==> src/rtl/tea_enc_if.sv <==
`default_nettype none
// ============================================================================
// Module      : tea_enc_if
// Description : Request/result bundle between a TEA encryptor and its user.
// Revision    : 1.0 - initial release
// ============================================================================
interface tea_enc_if;
    logic         ena;
    logic         start;
    logic [63:0]  data;
    logic [127:0] key;
    logic         busy;
    logic         rdy;
    logic [63:0]  result;

    modport master (
        output ena, start, data, key,
        input  busy, rdy, result
    );

    modport slave (
        input  ena, start, data, key,
        output busy, rdy, result
    );
endinterface
`default_nettype wire

==> src/rtl/tea_enc.sv <==
`default_nettype none
// ============================================================================
// Module      : tea_enc
// Description : Iterative TEA block encryptor, one round per enabled cycle.
// Revision    : 1.0 - initial release
// ============================================================================
module tea_enc #(
    parameter logic [31:0] DELTA  = 32'h9E3779B9,
    parameter int unsigned ROUNDS = 32
) (
    input  wire logic  clk,
    input  wire logic  rst,
    tea_enc_if.slave   bus
);

    typedef enum logic [1:0] {
        S_IDLE = 2'd0,
        S_ENC  = 2'd1,
        S_DONE = 2'd2
    } state_t;

    localparam logic [5:0] c_LAST_ROUND = 6'(ROUNDS);

    state_t      r_state;
    state_t      w_state_nx;
    logic [31:0] r_v0, r_v1, r_sum;
    logic [31:0] r_k0, r_k1, r_k2, r_k3;
    logic [5:0]  r_cnt;

    logic [31:0] w_sum_nx;
    logic [31:0] w_v0_nx;
    logic [31:0] w_v1_nx;
    logic [5:0]  w_cnt_nx;

    // v1 update depends on the freshly computed v0 of the same round
    assign w_sum_nx = r_sum + DELTA;
    assign w_v0_nx  = r_v0 + (((r_v1 << 4) + r_k0) ^ (r_v1 + w_sum_nx) ^ ((r_v1 >> 5) + r_k1));
    assign w_v1_nx  = r_v1 + (((w_v0_nx << 4) + r_k2) ^ (w_v0_nx + w_sum_nx) ^ ((w_v0_nx >> 5) + r_k3));
    assign w_cnt_nx = r_cnt + 6'd1;

    always_comb begin
        w_state_nx = r_state;
        case (r_state)
            S_IDLE:  if (bus.start) w_state_nx = S_ENC;
            S_ENC:   if (w_cnt_nx == c_LAST_ROUND) w_state_nx = S_DONE;
            S_DONE:  w_state_nx = S_IDLE;
            default: w_state_nx = S_IDLE;
        endcase
    end

    always_ff @(posedge clk) begin
        if (rst) begin
            r_state <= S_IDLE;
        end else if (bus.ena) begin
            r_state <= w_state_nx;
        end
    end

    always_ff @(posedge clk) begin
        if (rst) begin
            r_v0  <= 32'h0;
            r_v1  <= 32'h0;
            r_sum <= 32'h0;
            r_cnt <= 6'd0;
            r_k0  <= 32'h0;
            r_k1  <= 32'h0;
            r_k2  <= 32'h0;
            r_k3  <= 32'h0;
        end else if (bus.ena) begin
            case (r_state)
                S_IDLE: begin
                    if (bus.start) begin
                        r_v0  <= bus.data[63:32];
                        r_v1  <= bus.data[31:0];
                        r_k0  <= bus.key[127:96];
                        r_k1  <= bus.key[95:64];
                        r_k2  <= bus.key[63:32];
                        r_k3  <= bus.key[31:0];
                        r_sum <= 32'h0;
                        r_cnt <= 6'd0;
                    end
                end
                S_ENC: begin
                    r_v0  <= w_v0_nx;
                    r_v1  <= w_v1_nx;
                    r_sum <= w_sum_nx;
                    r_cnt <= w_cnt_nx;
                end
                default: ;
            endcase
        end
    end

    // Result stays on the v0/v1 registers so it holds through IDLE
    assign bus.busy   = (r_state != S_IDLE);
    assign bus.rdy    = (r_state == S_DONE);
    assign bus.result = {r_v0, r_v1};

endmodule
`default_nettype wire

==> src/flat_wrapper.sv <==
// flat-port wrapper written by rule: the top's interface ports become plain ports
module tea_enc_flat 
#(
    parameter logic [31:0] DELTA  = 32'h9E3779B9,
    parameter int unsigned ROUNDS = 32
)
  (clk, rst, bus_ena, bus_start, bus_data, bus_key, bus_busy, bus_rdy, bus_result);
  tea_enc_if bus_i ();
  input  wire logic clk;
  input  wire logic rst;
  input wire logic [$bits(bus_i.ena)-1:0] bus_ena;
  input wire logic [$bits(bus_i.start)-1:0] bus_start;
  input wire logic [$bits(bus_i.data)-1:0] bus_data;
  input wire logic [$bits(bus_i.key)-1:0] bus_key;
  output wire logic [$bits(bus_i.busy)-1:0] bus_busy;
  output wire logic [$bits(bus_i.rdy)-1:0] bus_rdy;
  output wire logic [$bits(bus_i.result)-1:0] bus_result;
  assign bus_i.ena = bus_ena;
  assign bus_i.start = bus_start;
  assign bus_i.data = bus_data;
  assign bus_i.key = bus_key;
  assign bus_busy = bus_i.busy;
  assign bus_rdy = bus_i.rdy;
  assign bus_result = bus_i.result;
  tea_enc #(.DELTA(DELTA), .ROUNDS(ROUNDS)) u_core (.clk(clk), .rst(rst), .bus(bus_i));
endmodule
==> config.mk <==
export PLATFORM = asap7
export DESIGN_NAME = tea_enc_flat
export DESIGN_NICKNAME = d
export VERILOG_FILES = /design/src/rtl/tea_enc_if.sv /design/src/rtl/tea_enc.sv /design/src/flat_wrapper.sv
export SDC_FILE = /design/constraint.sdc
export NUM_CORES = 1
export LEC_CHECK = 0
export ABC_AREA = 1
export BUFFER_PORTS_ARGS = -buffer_cell BUFx3_ASAP7_75t_R
export CAP_MARGIN = 20
export CELL_PAD_IN_SITES_DETAIL_PLACEMENT = 2
export CELL_PAD_IN_SITES_GLOBAL_PLACEMENT = 2
export CORE_MARGIN = 1
export CORE_UTILIZATION = 35
export CORNER = BC
export CTS_BUF_LIST = BUFx4_ASAP7_75t_R
export DETAILED_ROUTE_END_ITERATION = 8
export PLACE_DENSITY = 0.78
export SLEW_MARGIN = 20
export SYNTH_ARGS = -nofsm -noshare
export SYNTH_HDL_FRONTEND = slang
export SYNTH_SLANG_ARGS = --single-unit
==> constraint.sdc <==
# times in ps, capacitances in fF
create_clock -name clk -period 782 [get_ports clk]
set_clock_uncertainty 15 [all_clocks]
set_input_delay 39.1 -clock clk [delete_from_list [all_inputs] [get_ports clk]]
set_output_delay 39.1 -clock clk [all_outputs]
set_load 2 [all_outputs]
==> results.md, run 1 <==
Run status:
- The run finished, with violations left.
- The final reports fail on setup timing.

Die:
- After floorplanning, the core was divided into 143 placement rows.
- The die span in x is 40.9 um.
- 262 I/O pins were placed.
- The floorplan step defined a core boundary enclosing 1500 um^2.
- The die covers 1670 um^2.
- For this configuration, the core starts out at a cell density of 35.3%.
- From bottom edge to top edge, the die measures 40.9 um.

Clocking:
- CTS placed an instance of BUFx4 at the clock tree root.
- After clock tree synthesis, the clock-pin slew on the worst setup and hold paths is 16 ps.
- No sink is reached through more buffers than the 3 on the longest clock path.
- Clock tree synthesis found a total of 232 sinks.
- TritonCTS created 50 clock buffers.
- The number of levels in the clock H-tree is 2.
- The later-pin clock latency in the skew report is 90 ps.
- TritonCTS built the clock tree.

Global routing:
- The first-pass GRT wire length is 36.9 mm.
- Entering global routing, the biggest net connects 93 pins.
- The total global routing overflow is 0.
- In the global route stage, overall resource usage came out at 18.5%.
- The number of global-route vias before repair is 54200.

STA:
- The worst path setup slack after routing is -89.1 ps.
- At the pin with the least slew margin, the transition time is 246 ps.
- Setup repair after global routing could not meet its margin everywhere.
- The tightest hold path in the finished design has a slack of 8.00 ps.
- Static timing analysis puts the maximum clock frequency at 1150 MHz.
- Setup violations remaining at the end of the flow were counted as 16.
- The worst path in the final design needs a cycle of 871 ps, including I/O delays and setup.
- Measured against its own limit, the worst slew margin works out to 23.0%.
- The max-slew violation count came to 0.
- Of the available clock period, the critical path in the final layout requires 111%.
- In the final timing run, aggregate negative setup slack is -1056 ps.
- The hold violation total from the final report is 0.

Worst setup path:
- At the worst endpoint, the required time is 838 ps.
- The biggest fanout along the worst timing path is 7.
- The worst setup path is captured at a flop.
- The startpoint class of the critical path is a flop.
- Among the stages of the critical path, the cell type that occurs most often is NOR2x1.
- The logic depth of the worst register-to-register path is 45.
- The peak per-stage delay on the critical path is 50 ps.
- Data arrives at the worst endpoint at 927 ps.
- The largest individual stage delay along the critical path comes from the cell DFFHQNx2.
- The setup path with the least slack is of type flop to flop.

Yosys:
- The synthesized netlist occupies a cell area of 529 um^2.
- The warning count from the yosys run is 1.
- The count of distinct cell types in the synthesized netlist is 39.
- The top cell type by area accounts for 13.0% of the synthesized area.
- Summing the sequential cell areas from Yosys gives 12.8% of the chip area.
- In this run the mean area of a mapped cell was 0.111 um^2.
- Counting flops and latches in the post-synthesis netlist gives 232.
- After synthesis, the cell types taking the most area are AOI21x1, DFFHQNx1, OAI21x1.
- Synthesis produced a netlist whose cell count is 4774.
- The synthesized design spends more area on one cell type than any other, namely AOI21x1.
- The post-synth net total is 4987.

Detailed routing:
- The count of routing violations after the opening detailed-route iteration is 685.
- The count of nets left with antenna violations once routing finished came out at 0.
- The number of design rule violations left after detail routing is 0.
- The count of TritonRoute iterations in the first routing pass is 4.
- Routed signal wires occupy layers up through M6.
- In the detailed route, the total length drawn on M3 is 15.3 mm.
- The count of vias placed by the detailed router is 57300.
- Detailed routing placed a total of 2.58 mm of wire on M4.
- The routed design has 28.5 mm of wire.
- The detailed-route wire length per cell is 3.94 um.
- Using the TritonRoute via totals, the vias-per-cell ratio works out to 7.93.
- For this block, wires on M2 add up to 8.82 mm.

Layout:
- The area taken by flip-flops and latches is 67.7 um^2.
- The top cell types in the final layout, fill and taps aside, are BUFx3, BUFx2, NAND2x1, AOI21x1, NOR2x1.
- Counting the fill cells in the layout gives 10400.
- Relative to the synthesized area, the layout overhead comes to 36.3%.
- The finished layout holds 7217 standard cells, fillers aside.
- At the end of the flow, the number of nets in the layout was 7036.
- The multi-input combinational cells in the finished layout cover a total of 426 um^2.
- The number of antenna diodes is 0.
- The leading cell type in the layout, fill and taps excluded is BUFx3.
- The post-route netlist has 45.7% of its cells at a drive strength greater than 1.

Placed design:
- During placement, the flow inserted port buffers numbering 261.
- The weighted congestion at the end of routability-driven global placement is 0.641.
- The number of placed instances, taps included is 6302.
- The worst slack after detailed placement is -33.5 ps.
- Detailed placement finished with a half-perimeter wire length of 18.1 mm.

Flow run:
- The number of max-cap violations is 0.

Worst hold path:
- The worst hold path was traced through 6 stages.
- The class of the worst hold path is input port to flop.
-- path summary, 6_finish.rpt --
| path | from | to | slack, ps |
|---|---|---|---|
| setup / recovery | u_core.r_sum[0] | u_core.r_v1[30] | -89 |
| hold / removal | bus_key[23] | u_core.r_k3[23] | 8 |
| hold reg to reg | u_core.r_cnt[4] | u_core.r_cnt[4] | 27 |
| setup reg to reg | u_core.r_sum[0] | u_core.r_v1[30] | -89 |
-- synth_stat cells, drive strengths merged --
library cell and instances:
AND2 174, AND3 21, AO21 214, AO22 18, AO221 4, AO32 11
AOI21 590, AOI211 6, AOI221 4, BUF 150, DFFHQN 232, FA 17
INV 606, MAJ 37, NAND2 696, NAND3 146, NOR2 607, NOR3 71
OA21 51, OA211 77, OA22 1, OAI21 558, OAI22 2, OR2 7
OR3 5, OR4 70, XNOR2 61, XOR2 338
-- what timing repair did --
item / CTS / global route
hold endpoints to repair: 198 / 1
pin swaps: 47 / 111
endpoints found under the setup margin: 13 / 17
gates resized for setup: 32 / 34
cloned: 0 / 0
hold buffers: 742 / 1
setup buffers: 23 / 66
-- worst max-delay path: cells and delay by family, from the launching register on --
family	cells	cell delay, ps
xor gates and xnor gates	2	61
AOI/OAI and AO/OA	10	165
and+or+nand+nor	24	363
DFF	1	50
buffers and inverters	9	173
-- final cells by class --
type,instances,share of cell area (%)
Clock buffer,71,1.01
Clock inverter,17,0.184
Inverter,606,3.80
Multi-Input combinational cell,3786,59.1
Sequential cell,232,9.41
Tap cell,358,1.45
Timing Repair Buffer,2147,25.0
-- sequential cells by signal (all words and copies together) (netlist names) --
name / cells
u_core.r_cnt: 6
u_core.r_k0: 32
u_core.r_k1: 32
u_core.r_k2: 32
u_core.r_k3: 32
u_core.r_state: 2
u_core.r_sum: 32
u_core.r_v0: 32
u_core.r_v1: 32
-- metrics by stage --
step	utilization (%)	instance area, um^2
2_1_floorplan	-	529
3_3_place_gp	43.1	647
3_5_place_dp	43.1	647
4_1_cts	47.5	713
5_1_grt	48.0	720
6_report	48.0	720
-- cell families (layout without fill, tap and decap cells) --
logic type	count (synthesis)	after routing	share of synthesized area [%]
xor gates and xnor gates	399	399	12.1
buffers and inverters	756	2841	7.22
AOI/OAI and AO/OA	1536	1536	32.8
DFF	232	232	12.8
adders and majority gates	54	54	1.58
and+or+nand+nor	1797	1797	33.5
-- per-layer routing --
| metal | track usage [%] | up-vias |
|---|---|---|
| M3 | 43.0 | 3887 |
| M4 | 4.10 | 848 |
| M5 | 6.43 | 4 |
| M7 | 0 | - |
| M6 | 0 | 0 |
| M1 | - | 19800 |
| M2 | 35.5 | 32800 |
Power of run 1 is not shown: default switching activity piles up to over one toggle a cycle in this logic, so the estimate is an artifact.
==> run 2, diff against run 1 <==
- ABC_AREA: 1 -> not set
- PLACE_DENSITY: 0.78 -> 0.77
==> results.md, run 2 <==
Run status:
- The run finished, with violations left.
- The final reports fail on setup timing.

Yosys:
- The share of the synthesized area in the top cell type is 15.9% (+2.9 points).
- The largest family of logic cells by synthesized area is compound AO/OA/AOI/OAI gates.
- The fraction of the mapped netlist area in adder cells came to 6.14% (+4.6 points).
- The commonest register cell after synthesis is DFFHQNx1.
- The commonest cells after synthesis are XNOR2x2, NAND2x1, DFFHQNx1.
- The count of distinct cell types in the synthesized netlist is 55 (+41%).
- The post-synth net total is 3659 (-27%).
- The fraction of registers with async set or reset after synthesis is 0% (unchanged).
- The synthesis-stage register bit count is 232 (unchanged).
- The combined area of all synthesized cells is 430 um^2 (-19%).
- The biggest area contributor in the post-synthesis netlist is XNOR2x2.
- The number of instances in the synthesized netlist was 3446 (-28%).
- Sorting the synthesized cells by area gives the leading types as XNOR2x2, DFFHQNx1, NAND2x1.
- The post-synthesis average cell area is 0.125 um^2 (+13%).
- The cell with the most instances after synthesis is XNOR2x2.
- The warning count from the yosys run is 1 (unchanged).
- The portion of the post-synthesis area used by sequential elements is 15.7% (+2.9 points).
- The simple logic cell fraction of the synthesized area came to 22.3% (-11 points).
- The complex-gate fraction of the synthesized area is 29.4% (-3.4 points).
- The share of the synthesized netlist area taken by xor and xnor gates is 20.4% (+8.3 points).

STA:
- The minimum period implied by the final worst setup slack is 1017 ps (+146 ps).
- The worst path setup slack after routing came to -235 ps (-146 ps).
- The max-slew violation count is 0 (unchanged).
- The final worst hold slack is 6.90 ps (-1.10 ps).
- The achievable frequency is 983 MHz (-14%).
- The worst-margin pin slew is 250 ps (+4.13 ps).
- The hold violation total from the final report was 0 (unchanged).
- The relative slew slack is 21.8% (-1.3 points).
- The count of endpoints failing setup in the final report came to 24 (+8).
- The portion of the clock cycle consumed by the worst path in the final layout is 130% (+19 points).
- Setup repair after global routing could not meet its margin everywhere.

Layout:
- The area used by multi-input combinational logic is 337 um^2 (-21%).
- The area taken by flip-flops and latches came to 67.7 um^2 (about the same).
- The fill cell total of the finished layout is 8376 (-19%).
- The number of antenna diodes was 0 (unchanged).
- The number of nets in the layout is 5274 (-25%).
- The share of cells above drive strength 1 is 66.5% (+21 points).
- The library cells used most frequently in the layout, excluding fill and tap cells, are BUFx3, BUFx2, XNOR2x2, NAND2x1, DFFHQNx1.
- The core utilization of the finished layout came to 47.7% (-0.39 points).
- The library cell used most frequently in the layout, excluding fill and tap cells, is BUFx3.
- The area growth from synthesis to layout is 35.0%.

Die:
- The height of the die is 37.1 um (-9.3%).
- The count of boundary I/O pins is 262 (unchanged).
- The starting density of the core is 35.3% (+0.041 points).
- The number of core rows is 129 (-9.8%).
- The placeable core region is 1220 um^2 (-19%).
- The die span in x is 37.1 um (-9.3%).
- The overall die area is 1370 um^2 (-18%).

Worst setup path:
- By instance count, the cell type seen most on the critical path is MAJx2.
- The data arrival time at the worst-slack endpoint is 1073 ps (+145 ps).
- The biggest fanout along the worst timing path is 6 (-1).
- The critical path class is flop to flop.
- The required time of the critical path is 837 ps (about the same).
- The peak per-stage delay on the critical path was 46 ps (-4 ps).
- STA classifies the critical path startpoint as a flop.
- The worst setup path is captured at a flop.
- The master of the slowest instance on the critical path is DFFHQNx2.

Global routing:
- The number of global-route vias before repair was 40700 (-25%).
- The global router's overall resource usage came to 14.9% (-3.6 points).
- The maximum number of pins on one net before global-route repair is 106 (+14%).
- The M2 usage came to 28.8% (-6.7 points).
- The global routing M4 resource utilization was 2.25% (-1.9 points).
- The first-pass GRT wire length is 25.2 mm (-32%).
- The global-route layer with the greatest usage is M3.
- The total global routing overflow is 0 (unchanged).
- The global routing M3 resource utilization is 36.5% (-6.5 points).

Clocking:
- The maximum root-to-sink buffer count is 3 (unchanged).
- The later-pin clock latency in the skew report was 85 ps (-5 ps).
- The clock slew at the register clock pins of the worst setup and hold paths is 14 ps (-2 ps).
- The number of sinks driven by the clock tree is 232 (unchanged).
- The root cell of the clock tree is BUFx4.
- The number of levels in the clock H-tree came to 2 (unchanged).
- The number of clock buffers inserted by TritonCTS is 49 (-2.0%).
- The CTS tree is done.

Flow run:
- The number of max-cap violations is 0 (unchanged).

Placed design:
- The half-perimeter wire length of the detailed placement result was 12.4 mm (-32%).
- The worst slack after detailed placement was -204 ps (-171 ps).
- The weighted congestion at the end of routability-driven global placement is 0.607 (-5.4%).
- The number of buffers inserted by port buffering is 261 (unchanged).

Detailed routing:
- The count of vias placed by the detailed router is 42200 (-26%).
- The routed wire length is 17.8 mm (-37%).
- The number of design rule violations left after detail routing is 0 (unchanged).
- The final antenna-violating net count is 0 (unchanged).
- The detailed-route wire length per cell came to 3.29 um (-16%).
- The number of vias per cell after detailed routing is 7.79 (-1.9%).
- The count of TritonRoute iterations in the first routing pass is 5 (+1).
- The count of routing violations after the opening detailed-route iteration is 759 (+11%).

Worst hold path:
- The class of the worst hold path is input port to flop.
==> run 2: cell count changes after synthesis, moves of 129 or more <==
cell and delta:
AOI21x1 -540, OAI21x1 -495, NOR2x1 -474, NAND2x1 -400
INVx1 -380, XNOR2x2 +365, XOR2x2 -235, OR2x2 +156
MAJx2 +138, NAND3x1 -133, OA21x2 +129
==> run 2: final cells by class <==
type | instances | share of cell area, %
multi-input cells | 2781 | 58.0
flip-flops and latches | 232 | 11.7
clock buffers | 64 | 1.12
repair buffers | 1786 | 25.8
clock inverters | 18 | 0.186
well taps | 323 | 1.62
inverters | 211 | 1.61
==> run 2: critical path: cells and delay by family (launching register included) <==
family,cells,cell delay [ps]
xor+xnor,8,209
fa+ha+maj,12,278
buf+inv,2,31
simple gates,4,94
compound gates,15,324
flops,1,46
==> run 2: through the flow <==
step,std cells,instance area [um^2],setup TNS [ps]
4_1_cts,5404,579,-2462
3_5_place_dp,4656,523,-2499
2_1_floorplan,3446,430,-3389
5_1_grt,5415,581,-3395
6_report,5415,581,-3121
3_3_place_gp,4656,523,-2299
==> run 2: cells by family after synthesis <==
group | after synthesis
buf+inv | 433
compound gates | 999
simple gates | 1044
xor+xnor | 546
flops | 232
fa+ha+maj | 192
==> run 2: per-layer routing <==
layer | wire length (um) | up-vias
M3 | 10100 | 2006
M1 | - | 15500
M4 | 1080 | 343
M6 | 0 | 2
M5 | 541 | 2
M2 | 6070 | 24300
M7 | 10 | -
==> run 2: timing repair <==
action | 4_1_cts | 5_1_grt
gates resized for setup | 3 | 7
endpoints found under the setup margin | 22 | 25
hold endpoints to repair | 195 | 3
pin swaps | 24 | 22
hold buffers | 654 | 3
setup buffers | 12 | 10
==> run 2: final timing paths <==
| check | slack (ps) | to | start | cells past startpoint |
|---|---|---|---|---|
| worst max register to register | -235 | u_core.r_v1[29] | u_core.r_sum[0] | 41 |
| worst min-delay path | 7 | u_core.r_v1[3] | bus_data[3] | 6 |
| worst min register to register | 34 | u_core.r_cnt[1] | u_core.r_cnt[1] | 2 |
| worst max-delay path | -235 | u_core.r_v1[29] | u_core.r_sum[0] | 41 |
Power of run 2 is left out for the same reason.
==> run 3, diff against run 2 <==
- SKIP_LAST_GASP: not set -> 1
==> results.md, run 3 (synthesis gave the netlist of run 2 again) <==
STA:
- The relative slew slack is 22.4% (+0.61 points).
- Setup repair after global routing could not meet its margin everywhere.
- The count of endpoints failing setup in the final report is 24 (unchanged).
- The hold violation total from the final report is 0 (unchanged).
- The achievable frequency came to 983 MHz (about the same).
- The minimum period implied by the final worst setup slack is 1017 ps (-0.488 ps).
- The worst-margin pin slew is 248 ps (-1.95 ps).
- The max-slew violation count is 0 (unchanged).
- The final worst hold slack is 6.96 ps (+0.0663 ps).
- The worst path setup slack after routing is -235 ps (+0.488 ps).
- The portion of the clock cycle consumed by the worst path in the final layout is 130% (about the same).

Global routing:
- The global-route layer with the greatest usage is M3.
- The maximum number of pins on one net before global-route repair is 106 (unchanged).
- The global routing M3 resource utilization is 36.5% (about the same).
- The number of global-route vias before repair came to 40700 (+0.017%).
- The global routing M4 resource utilization came to 2.25% (+0.0055 points).
- The total global routing overflow is 0 (unchanged).
- The M2 usage is 28.8% (about the same).
- The first-pass GRT wire length came to 25.2 mm (about the same).
- The global router's overall resource usage is 14.9% (about the same).

Flow run:
- The number of max-cap violations is 0 (unchanged).

Worst setup path:
- The required time of the critical path is 837 ps (about the same).
- The data arrival time at the worst-slack endpoint was 1072 ps (about the same).
- The kind of end point of the critical path is a flop.
- The peak per-stage delay on the critical path is 46 ps (about the same).
- The biggest fanout along the worst timing path is 6 (unchanged).
- Among the stages of the critical path, the cell type that occurs most often is MAJx2.
- STA classifies the critical path startpoint as a flop.
- The slowest stage of the critical path is the DFFHQNx2 cell.
- The critical path class is flop to flop.

Detailed routing:
- The M3 wire length is 10.1 mm (unchanged).
- The number of vias per cell after detailed routing was 7.80 (+0.15%).
- The count of routing violations after the opening detailed-route iteration is 748 (-1.4%).
- The routed wire length came to 17.8 mm (about the same).
- The detailed-route wire length per cell came to 3.29 um (about the same).
- The number of design rule violations left after detail routing was 0 (unchanged).
- The wire length on M4 was 1.12 mm (+3.2%).
- The final antenna-violating net count is 0 (unchanged).
- The total routed wire length on the M2 layer came to 6.03 mm (-0.54%).
- The count of vias placed by the detailed router was 42200 (+0.15%).
- The count of TritonRoute iterations in the first routing pass is 5 (unchanged).

Clocking:
- The number of levels in the clock H-tree came to 2 (unchanged).
- The number of sinks driven by the clock tree is 232 (unchanged).
- The clock slew at the register clock pins of the worst setup and hold paths is 14 ps (about the same).
- The number of clock buffers inserted by TritonCTS is 49 (unchanged).
- The later-pin clock latency in the skew report was 85 ps (about the same).
- The maximum root-to-sink buffer count is 3 (unchanged).
- In this run the clock root is driven by a BUFx4.
- TritonCTS built the clock tree.

Layout:
- The library cells used most frequently in the layout, excluding fill and tap cells, are BUFx3, BUFx2, XNOR2x2, NAND2x1, DFFHQNx1.
- The area growth from synthesis to layout was 35.0% (about the same).
- The share of cells above drive strength 1 is 66.5% (about the same).
- Leaving out fill and tap cells, the most frequent cell in the layout is BUFx3.
- The final non-filler cell total came to 5415 (unchanged).
- The number of antenna diodes is 0 (unchanged).
- The number of nets in the layout is 5274 (unchanged).

Run status:
- The checks that failed: setup timing.
- The run finished, with violations left.

Die:
- The count of boundary I/O pins is 262 (unchanged).
- The number of core rows is 129 (unchanged).
- The starting density of the core came to 35.3% (unchanged).
- The die span in x is 37.1 um (unchanged).
- The placeable core region was 1220 um^2 (unchanged).
- The overall die area is 1370 um^2 (unchanged).
- The height of the die is 37.1 um (unchanged).

Placed design:
- The weighted congestion at the end of routability-driven global placement was 0.607 (unchanged).
- The number of buffers inserted by port buffering was 261 (unchanged).
- The number of placed instances, taps included is 4656 (unchanged).
- The half-perimeter wire length of the detailed placement result is 12.4 mm (unchanged).

Worst hold path:
- The class of the worst hold path is input port to flop.
==> run 3: layer usage <==
metal,part of all wire [%],up-vias
M4,6.3,340
M7,0.056,-
M2,34,24300
M6,0,2
M3,57,2046
M5,3.0,2
M1,-,15500
==> run 3: timing repair <==
item,CTS,global route
resized for setup,2,7
hold buffers,654,3
pin swaps,24,22
endpoints found under the setup margin,22,25
setup buffers,12,10
endpoints found under the hold margin,195,3
==> run 3: metrics by stage <==
stage / utilization, % / worst slack, ps / setup TNS, ps / instance area [um^2]
after floorplan: - / -260 / -3389 / 430
after global placement: 42.9 / -194 / -2299 / 523
after detailed placement: 42.9 / -204 / -2499 / 523
after CTS: 47.5 / -200 / -2463 / 579
after global routing: 47.6 / -246 / -3389 / 581
final: 47.6 / -235 / -3119 / 581
==> run 3: area by class of cell <==
class,count,area [um^2]
fillers,8379,638
multi-input cells,2781,337
clock inverters,18,1.08
well taps,323,9.42
repair buffers,1786,150
inverters,211,9.33
clock buffers,64,6.53
flip-flops and latches,232,67.7
==> run 3: worst max-delay path, delay by kind of cell, from the launching register on <==
family,cells,cell delay [ps]
and+or+nand+nor,4,94
adders and majority gates,12,278
AOI/OAI and AO/OA,15,324
buffers and inverters,2,30
DFF,1,46
xor gates and xnor gates,8,209
==> run 3: final timing paths <==
| path | to | slack (ps) | startpoint | cells after the start |
|---|---|---|---|---|
| setup / recovery | u_core.r_v1[29] | -235 | u_core.r_sum[0] | 41 |
| hold / removal | u_core.r_v1[3] | 7 | bus_data[3] | 6 |
| setup reg to reg | u_core.r_v1[29] | -235 | u_core.r_sum[0] | 41 |
| hold reg to reg | u_core.r_cnt[1] | 34 | u_core.r_cnt[1] | 2 |
Power of run 3 is left out for the same reason.
